File: src/rtl/tts_pkg.sv
`default_nettype none
// ============================================================================
// Module      : tts_pkg
// Description : Shared state encoding and vector mapping helper for the
//               truth-table sweeper.
// Revision    : 1.0 - initial release
// ============================================================================
package tts_pkg;

    typedef enum logic [1:0] {
        IDLE  = 2'd0,
        APPLY = 2'd1,
        CHECK = 2'd2,
        DONE  = 2'd3
    } state_t;

    localparam int C_MAX_N_IN = 12;

    // Reflected Gray code of the low 'width' bits of value.
    function automatic logic [C_MAX_N_IN-1:0] bin2gray(
        input logic [C_MAX_N_IN-1:0] value,
        input int                    width
    );
        logic [C_MAX_N_IN-1:0] keep;
        keep = C_MAX_N_IN'((1 << width) - 1);
        return (value ^ (value >> 1)) & keep;
    endfunction

endpackage : tts_pkg
`default_nettype wire

File: src/rtl/tts_vec_gen.sv
`default_nettype none
// ============================================================================
// Module      : tts_vec_gen
// Description : Vector index counter, settle-wait counter and binary/Gray
//               mapping for the truth-table sweeper.
// Revision    : 1.0 - initial release
// ============================================================================
module tts_vec_gen
    import tts_pkg::*;
#(
    parameter int N_IN   = 4,
    parameter int SETTLE = 1,
    parameter int GRAY   = 0
) (
    input  logic            clk,
    input  logic            rst,
    input  logic            i_load,
    input  logic            i_step,
    input  logic            i_count_en,
    output logic [N_IN-1:0] o_vec,
    output logic            o_settle_done,
    output logic            o_last
);

    logic [N_IN-1:0] r_idx;
    logic [3:0]      r_wait;

    always_ff @(posedge clk) begin
        if (rst) begin
            r_idx  <= '0;
            r_wait <= '0;
        end else if (i_load) begin
            r_idx  <= '0;
            r_wait <= 4'(SETTLE);
        end else if (i_step) begin
            r_idx  <= r_idx + 1'b1;
            r_wait <= 4'(SETTLE);
        end else if (i_count_en && (r_wait != 4'd0)) begin
            r_wait <= r_wait - 4'd1;
        end
    end

    // High on the last APPLY cycle: the counter is about to reach zero.
    assign o_settle_done = (r_wait <= 4'd1);
    assign o_last        = &r_idx;

    generate
        if (GRAY != 0) begin : g_gray
            assign o_vec = N_IN'(bin2gray(C_MAX_N_IN'(r_idx), N_IN));
        end else begin : g_binary
            assign o_vec = r_idx;
        end
    endgenerate

endmodule : tts_vec_gen
`default_nettype wire

File: src/rtl/truth_table_sweeper.sv
`default_nettype none
// ============================================================================
// Module      : truth_table_sweeper
// Description : Exhaustive reference-vs-minimized function checker with
//               don't-care masking and first-mismatch capture.
// Revision    : 1.0 - initial release
// ============================================================================
module truth_table_sweeper
    import tts_pkg::*;
#(
    parameter int N_IN   = 4,
    parameter int SETTLE = 1,
    parameter int GRAY   = 0
) (
    input  logic                 clk,
    input  logic                 rst,
    input  logic                 start,
    input  logic [2**N_IN-1:0]   dc_mask,
    input  logic                 f_ref,
    input  logic                 f_dut,
    output logic [N_IN-1:0]      vec_out,
    output logic                 busy,
    output logic                 done,
    output logic                 pass,
    output logic [N_IN:0]        err_count,
    output logic                 err_valid,
    output logic [N_IN-1:0]      first_err
);

    localparam int NVEC = 2**N_IN;

    state_t            r_state;
    state_t            w_state_next;
    logic [NVEC-1:0]   r_mask;
    logic              r_busy;
    logic              r_done;
    logic              r_pass;
    logic [N_IN:0]     r_err_count;
    logic              r_err_valid;
    logic [N_IN-1:0]   r_first_err;

    logic              w_load;
    logic              w_step;
    logic              w_count_en;
    logic              w_sample;
    logic              w_mismatch;
    logic [N_IN:0]     w_err_next;
    logic [N_IN-1:0]   w_vec;
    logic              w_settle_done;
    logic              w_last;

    tts_vec_gen #(
        .N_IN   (N_IN),
        .SETTLE (SETTLE),
        .GRAY   (GRAY)
    ) u_vec_gen (
        .clk           (clk),
        .rst           (rst),
        .i_load        (w_load),
        .i_step        (w_step),
        .i_count_en    (w_count_en),
        .o_vec         (w_vec),
        .o_settle_done (w_settle_done),
        .o_last        (w_last)
    );

    always_comb begin
        w_state_next = r_state;
        w_load       = 1'b0;
        w_step       = 1'b0;
        w_count_en   = 1'b0;
        w_sample     = 1'b0;
        case (r_state)
            IDLE, DONE: begin
                if (start) begin
                    w_load       = 1'b1;
                    w_state_next = (SETTLE == 0) ? CHECK : APPLY;
                end
            end
            APPLY: begin
                w_count_en = 1'b1;
                if (w_settle_done) begin
                    w_state_next = CHECK;
                end
            end
            CHECK: begin
                w_sample = 1'b1;
                if (w_last) begin
                    w_state_next = DONE;
                end else begin
                    w_step       = 1'b1;
                    w_state_next = (SETTLE == 0) ? CHECK : APPLY;
                end
            end
            default: w_state_next = IDLE;
        endcase
    end

    // The mask is addressed by the applied vector, not by the sweep index.
    assign w_mismatch = w_sample && (f_ref != f_dut) && !r_mask[w_vec];
    assign w_err_next = r_err_count + {{N_IN{1'b0}}, w_mismatch};

    always_ff @(posedge clk) begin
        if (rst) begin
            r_state     <= IDLE;
            r_mask      <= '0;
            r_busy      <= 1'b0;
            r_done      <= 1'b0;
            r_pass      <= 1'b0;
            r_err_count <= '0;
            r_err_valid <= 1'b0;
            r_first_err <= '0;
        end else begin
            r_state <= w_state_next;
            if (w_load) begin
                r_mask      <= dc_mask;
                r_busy      <= 1'b1;
                r_done      <= 1'b0;
                r_pass      <= 1'b0;
                r_err_count <= '0;
                r_err_valid <= 1'b0;
                r_first_err <= '0;
            end else if (w_sample) begin
                r_err_count <= w_err_next;
                if (w_mismatch && !r_err_valid) begin
                    r_err_valid <= 1'b1;
                    r_first_err <= w_vec;
                end
                if (w_last) begin
                    r_busy <= 1'b0;
                    r_done <= 1'b1;
                    r_pass <= (w_err_next == '0);
                end
            end
        end
    end

    assign vec_out   = w_vec;
    assign busy      = r_busy;
    assign done      = r_done;
    assign pass      = r_pass;
    assign err_count = r_err_count;
    assign err_valid = r_err_valid;
    assign first_err = r_first_err;

endmodule : truth_table_sweeper
`default_nettype wire

File: config.mk
export PLATFORM = ihp-sg13g2
export DESIGN_NAME = truth_table_sweeper
export DESIGN_NICKNAME = d
export VERILOG_FILES = /design/src/rtl/tts_pkg.sv /design/src/rtl/tts_vec_gen.sv /design/src/rtl/truth_table_sweeper.sv
export SDC_FILE = /design/constraint.sdc
export NUM_CORES = 1
export LEC_CHECK = 0
export BUFFER_PORTS_ARGS = -buffer_cell sg13g2_buf_4
export CELL_PAD_IN_SITES_DETAIL_PLACEMENT = 1
export CELL_PAD_IN_SITES_GLOBAL_PLACEMENT = 2
export CORE_MARGIN = 20
export CORE_UTILIZATION = 37
export CTS_CLUSTER_DIAMETER = 200
export DETAILED_ROUTE_END_ITERATION = 6
export PLACE_DENSITY_LB_ADDON = 0.1
export SLEW_MARGIN = 20
export SYNTH_ARGS = -nofsm -noshare
export SYNTH_HDL_FRONTEND = slang
export SYNTH_SLANG_ARGS = --single-unit
export TNS_END_PERCENT = 5
File: constraint.sdc
create_clock -name clk -period 1.7 [get_ports clk]
set_clock_uncertainty 0.05 [all_clocks]
set_input_delay 0.51 -clock clk [delete_from_list [all_inputs] [get_ports clk]]
set_output_delay 0.51 -clock clk [all_outputs]
set_load 0.05 [all_outputs]
### Yosys cells after proc, flatten, opt, wreduce, memory -nomap -nowiden

Index checks and enable logic that the tools add are counted.

* output and inout port bits: 17
* logic and storage cells: 60
* bits in registers: 39
* bits of input ports: 21

* add/subtract/negate cells: 3
* magnitude comparators: 2
* reduce and logical (&&, ||, !) cells: 20
* multiplexer cells: 18
* eq/ne operators: 6

Operators with widths (count)
* two-way mux 1 bit: 13
* two-way mux 2 bit: 3
* one-hot mux 2 bit (3 select lines): 1
* AND reduction 2 bit: 3
* adder 5 x 1 -> 5 bit: 1
* logical NOT 5 bit: 1
* less-than comparator 4 x 5 -> 1 bit, second input constant: 1
* AND reduction 5 bit: 1
* adder 4 x 1 -> 4 bit, second input constant: 1
* binary-select mux 1 bit (select 4 bit): 1
* == test 2 bit, second input constant: 2
* <= comparator 4 x 1 -> 1 bit, second input constant: 1
* logical AND 1 bit: 4
* AND reduction 4 bit: 1
* nonzero test 2 bit: 2
* nonzero test 4 bit: 1
* OR reduction 2 bit: 2
* subtractor 4 x 1 -> 4 bit, second input constant: 1
* nonzero test 3 bit: 1
* OR reduction 3 bit: 1
* == test 2 x 1 -> 1 bit, second input constant: 1
* logical NOT 1 bit: 2
* logical NOT 2 bit: 1
* inequality test 2 x 1 -> 1 bit, second input constant: 1
* 2 further kinds: 2

### Depth between registers and ports, before layout

* depth after elaboration: 6
* gate-level depth with buffers: 8

### Modules after synthesis

A second synthesis with hierarchy kept.

* cell total of the unflattened synthesis: 205
* area total of the unflattened synthesis: 3532.6 um^2

By module, submodules not included
* truth_table_sweeper: area each 2825.0 um^2, cells each 166, sequential area each 1518.7 um^2, times used 1
* tts_vec_gen: area each 707.6 um^2, cells each 39, sequential area each 391.9 um^2, times used 1

### Worst setup path after synthesis

No wires, ideal clock.

* path type: register to register
* start: register u_vec_gen.r_idx[0], in the netlist u_vec_gen.o_vec[0]
* end: register r_pass, in the netlist pass
* arrival time: 1382 ps
* setup slack: 146 ps
* cell stages (with the launch flop): 9
* cell sequence: dfrbpq_1 -> buf_16 -> mux2_1 -> mux4_1 -> nor3_2 -> a221oi_1 -> buf_8 -> mux2_1 -> a21oi_2

* longest elaborated chain between the ends: 6
* elaborated cells on any way between the ends: 7
* those cells by class: add/sub (1); mux (2); reduce/logical (4)

Ends and longest elaborated chain
* from (decl): RTL line tts_vec_gen.sv:25 `logic [N_IN-1:0] r_idx;`
* from (signal assigned): RTL line tts_vec_gen.sv:36 `r_idx <= r_idx + 1'b1;`
* binary-select mux 1 bit (select 4 bit): RTL line truth_table_sweeper.sv:100 `assign w_mismatch = w_sample && (f_ref != f_dut) && !r_mask[w_vec];`
* two-way mux 1 bit (not written as such): RTL line truth_table_sweeper.sv:100
* logical NOT 1 bit: RTL line truth_table_sweeper.sv:100
* logical AND 1 bit: RTL line truth_table_sweeper.sv:100
* adder 5 x 1 -> 5 bit: RTL line truth_table_sweeper.sv:101 `assign w_err_next = r_err_count + {{N_IN{1'b0}}, w_mismatch};`
* logical NOT 5 bit: RTL line truth_table_sweeper.sv:132 `r_pass <= (w_err_next == '0);`
* to (signal assigned): RTL line truth_table_sweeper.sv:132
* to (decl): RTL line truth_table_sweeper.sv:37 `logic r_pass;`

Parallel ways exist; a longest one is shown, timed or not. The select of a mux whose other input is x is not followed.
A chain may end at the register's enable or synchronous reset.

### Worst setup path after layout

* start: register u_vec_gen.r_idx[0], in the netlist u_vec_gen.o_vec[0]
* end: register r_err_count[2], in the netlist err_count[2]

* longest elaborated chain between the ends: 5

Ends and longest elaborated chain
* binary-select mux 1 bit (select 4 bit): RTL line truth_table_sweeper.sv:100
* two-way mux 1 bit (not written as such): RTL line truth_table_sweeper.sv:100
* logical NOT 1 bit: RTL line truth_table_sweeper.sv:100
* logical AND 1 bit: RTL line truth_table_sweeper.sv:100
* adder 5 x 1 -> 5 bit: RTL line truth_table_sweeper.sv:101
* to (signal assigned): RTL line truth_table_sweeper.sv:124 `r_err_count <= w_err_next;`
* to (decl): RTL line truth_table_sweeper.sv:38 `logic [N_IN:0] r_err_count;`

No other way between the ends. The select of a mux whose other input is x is not followed.

==> results.sh <==
export IMPL_coreArea_um2=9340
export IMPL_grt_total_usage_pct=4.94
export IMPL_wl_per_cell_um=21.4
export IMPL_syn_area_um2=3660
export IMPL_reg2reg_depth=8
export IMPL_ys_seq_area_share_pct=52.3
export IMPL_die_y_um=139
export IMPL_intPower_w=0.00159
export IMPL_finalCritPeriodShare_pct=88.8
export IMPL_ys_seq_elements=39
export IMPL_cts_setup_buffers=0
export IMPL_yosysMostFrequentCell="dfrbpq_1"
export IMPL_initial_core_util_pct=39.1
export IMPL_tritoncts="built"
export IMPL_yosys_area_share_simple_pct=23.4
export IMPL_gp_congestion=0.491
export IMPL_endpoint_kind="register"
export IMPL_crit_required_ns=1.75
export IMPL_period_minus_slack_ns=1.51
export IMPL_antenna_found_initial=0
export IMPL_worstSetupPathType="reg -> reg"
export IMPL_synth_cell_types=31
export IMPL_areaGrowthSynthToFinish_pct=26.6
export IMPL_ir_drop_mv=5.14
export IMPL_syn_avg_cell_area_um2=16.8
export IMPL_tapcell_inserted=0
export IMPL_worst_pin_slew_ns=0.226
export IMPL_finalNonFillerCells=309
export IMPL_arrival_ns=1.56
export IMPL_drv_fanout=0
export IMPL_switchingPower_w=0.000339
export IMPL_hold_path_class="reg -> reg"
export IMPL_max_freq_mhz=662
export IMPL_cts_repair_resized=0
export IMPL_synth_compound_area_share_pct=10.7
export IMPL_hold_depth=2
export IMPL_clock_latency_ns=0.22
export IMPL_run_status="complete, no violations"
export IMPL_num_antenna_cells=0
export IMPL_postRouteAntennaNets=0
export IMPL_std_cell_rows=25
export IMPL_cts_buffers=9
export IMPL_leakage_nw=288
export IMPL_synth_largest_area_cell="dfrbpq_1"
export IMPL_ys_warnings_count=1
export IMPL_io_pins=38
export IMPL_post_dp_cell_area_um2=4490
export IMPL_synth_xor_area_share_pct=0.397
export IMPL_drc=0
export IMPL_finalInstanceArea_um2=4630
export IMPL_synth_comb_area_leader="simple AND/OR/NAND/NOR gates"
export IMPL_finalSetupViolCount=0
export IMPL_grt_pass1_wl_mm=10.7
export IMPL_grt_max_degree=9
export IMPL_maxCapViolCount=0
export IMPL_muxShareOfSynthArea_pct=7.99
export IMPL_p_comb_share_pct=10.8
export IMPL_routed_via_density=5.25
export IMPL_cts_buffer_depth=2
export IMPL_synthCells=217
export IMPL_cts_root_buffer="buf_4"
export IMPL_yosys_top_cells_area="dfrbpq_1 52%, nand2_1 7.5%, a21oi_1 7.4%"
export IMPL_dieArea_um2=19400
export IMPL_cp_max_fo=8
export IMPL_grt_ovfl_total=0
export IMPL_hold_viol=0
export IMPL_clock_sinks=39
export IMPL_finalMaxSlewViolations=0
export IMPL_die_w_um=139
export IMPL_placedCellCount=299
export IMPL_port_buffers=37
export IMPL_p_per_area_nw_per_um2=417
export IMPL_dp_final_hpwl_mm=5.20
export IMPL_critPathLaunchType="register"
export IMPL_vias=1621
export IMPL_seqPwrFrac_pct=68.5
export IMPL_fillers=665
export IMPL_switching_share_pct=17.6
export IMPL_cts_hold_buf=0
export IMPL_final_nets=331
export IMPL_cts_clk_slew_worst_paths_ns=0.04
export IMPL_htreeDepth=3
export IMPL_synth_top_cell_area_share_pct=52.3
export IMPL_synth_common_cells="39 x dfrbpq_1, 38 x nand2_1, 30 x a21oi_1"
export IMPL_drive_above_1_share_pct=18.1
export IMPL_ys_flop_type="dfrbpq_1"
export IMPL_pwr_share_clk_pct=20.8
export IMPL_firstDrtPassIters=4
export IMPL_max_slew_margin_pct=91.0
export IMPL_rsz0062_at_grt="no"
export IMPL_finalSetupTns_ns=0
export IMPL_drtIter0Drc=37
export IMPL_grt_pass1_vias=1771
export IMPL_totalWireLength_mm=6.63
[stage by stage]
step / setup WS [ns] / hold slack (ns) / total power, W / util (%)
after floorplan: 0.146 / 0.217 / 0.00147 / -
after global placement: 0.133 / 0.236 / 0.00154 / 48.1
after detailed placement: 0.120 / 0.238 / 0.00155 / 48.1
after CTS: 0.169 / 0.252 / 0.00195 / 49.5
after global routing: 0.0541 / 0.266 / 0.00201 / 49.5
final: 0.190 / 0.247 / 0.00193 / 49.5
[state kept, by name (all words and copies together) (netlist names)]
name	flops
r_state	2
u_vec_gen.o_vec	4
r_mask	16
err_valid	1
pass	1
u_vec_gen.r_wait	4
done	1
busy	1
err_count	5
first_err	4
[per-layer routing]
metal / up-vias / track usage, % / share of wire [%] / wire, um
Metal5: - / 0 / 0 / 0
Metal2: 711 / 12.6 / 54 / 3610
Metal3: 3 / 7.79 / 45 / 3000
Metal1: 907 / - / - / -
Metal4: 0 / 0 / 0.17 / 11
[power by group through the flow]
| stage | logic, W | clock network, W | registers, W |
|---|---|---|---|
| detailed placement | 0.000210 | 0 | 0.00134 |
| finish | 0.000208 | 0.000400 | 0.00132 |
| global placement | 0.000207 | 0 | 0.00134 |
| CTS | 0.000210 | 0.000420 | 0.00132 |
| global route | 0.000233 | 0.000456 | 0.00132 |
| floorplan | 0.000132 | 0 | 0.00134 |
[cell usage in the layout, fill, tap and decap left out, types with 2 or more instances in the layout]
cell type  netlist  final
buf_1            8     14
o21ai_1         10     10
nand3_1          5      5
a21oi_1         30     30
or2_1            3      3
tiehi            1     39
mux2_1          14     14
nand2_1         38     38
dfrbpq_1        39     39
nor3_1           9      9
or3_1            3      3
and3_1           2      2
buf_2            1      2
inv_1            9     10
and2_1          10     10
nor2_1          12     12
nor2b_1          2      2
buf_4            0     47
nand2b_1         6      6
nor2_2           3      3
[final timing paths]
| path | startpoint | end | slack [ns] |
|---|---|---|---|
| max | u_vec_gen.o_vec[0] | err_count[2] | 0.19 |
| min | u_vec_gen.r_wait[3] | u_vec_gen.r_wait[3] | 0.25 |
| max reg2reg | u_vec_gen.o_vec[0] | err_count[2] | 0.19 |
| min reg2reg | u_vec_gen.r_wait[3] | u_vec_gen.r_wait[3] | 0.25 |
[critical path, cell delays in order, from the launching register on]
cell      delay [ns]
dfrbpq_1        0.32
buf_2           0.19
mux2_1          0.19
o21ai_1         0.10
a221oi_1        0.12
buf_8           0.12
buf_4           0.08
or3_1           0.14
a21oi_1         0.07
[kinds of logic after synthesis]
family | Yosys count
and+or+nand+nor | 99
AOI/OAI and AO/OA | 42
DFF | 39
buffers and inverters | 20
muxes | 15
xor gates and xnor gates | 1
other | 1
[area by class of cell]
type / count / area [um2] / area share [%]
timing repair buffer: 55 / 695 / 15.0
clock buffer: 9 / 131 / 2.82
inverter: 9 / 49.0 / 1.06
clock inverter: 1 / 5.44 / 0.118
multi-input combinational: 157 / 1550 / 33.6
sequential: 39 / 1910 / 41.3
tie: 39 / 283 / 6.12
(Power assumes the default switching activity.)
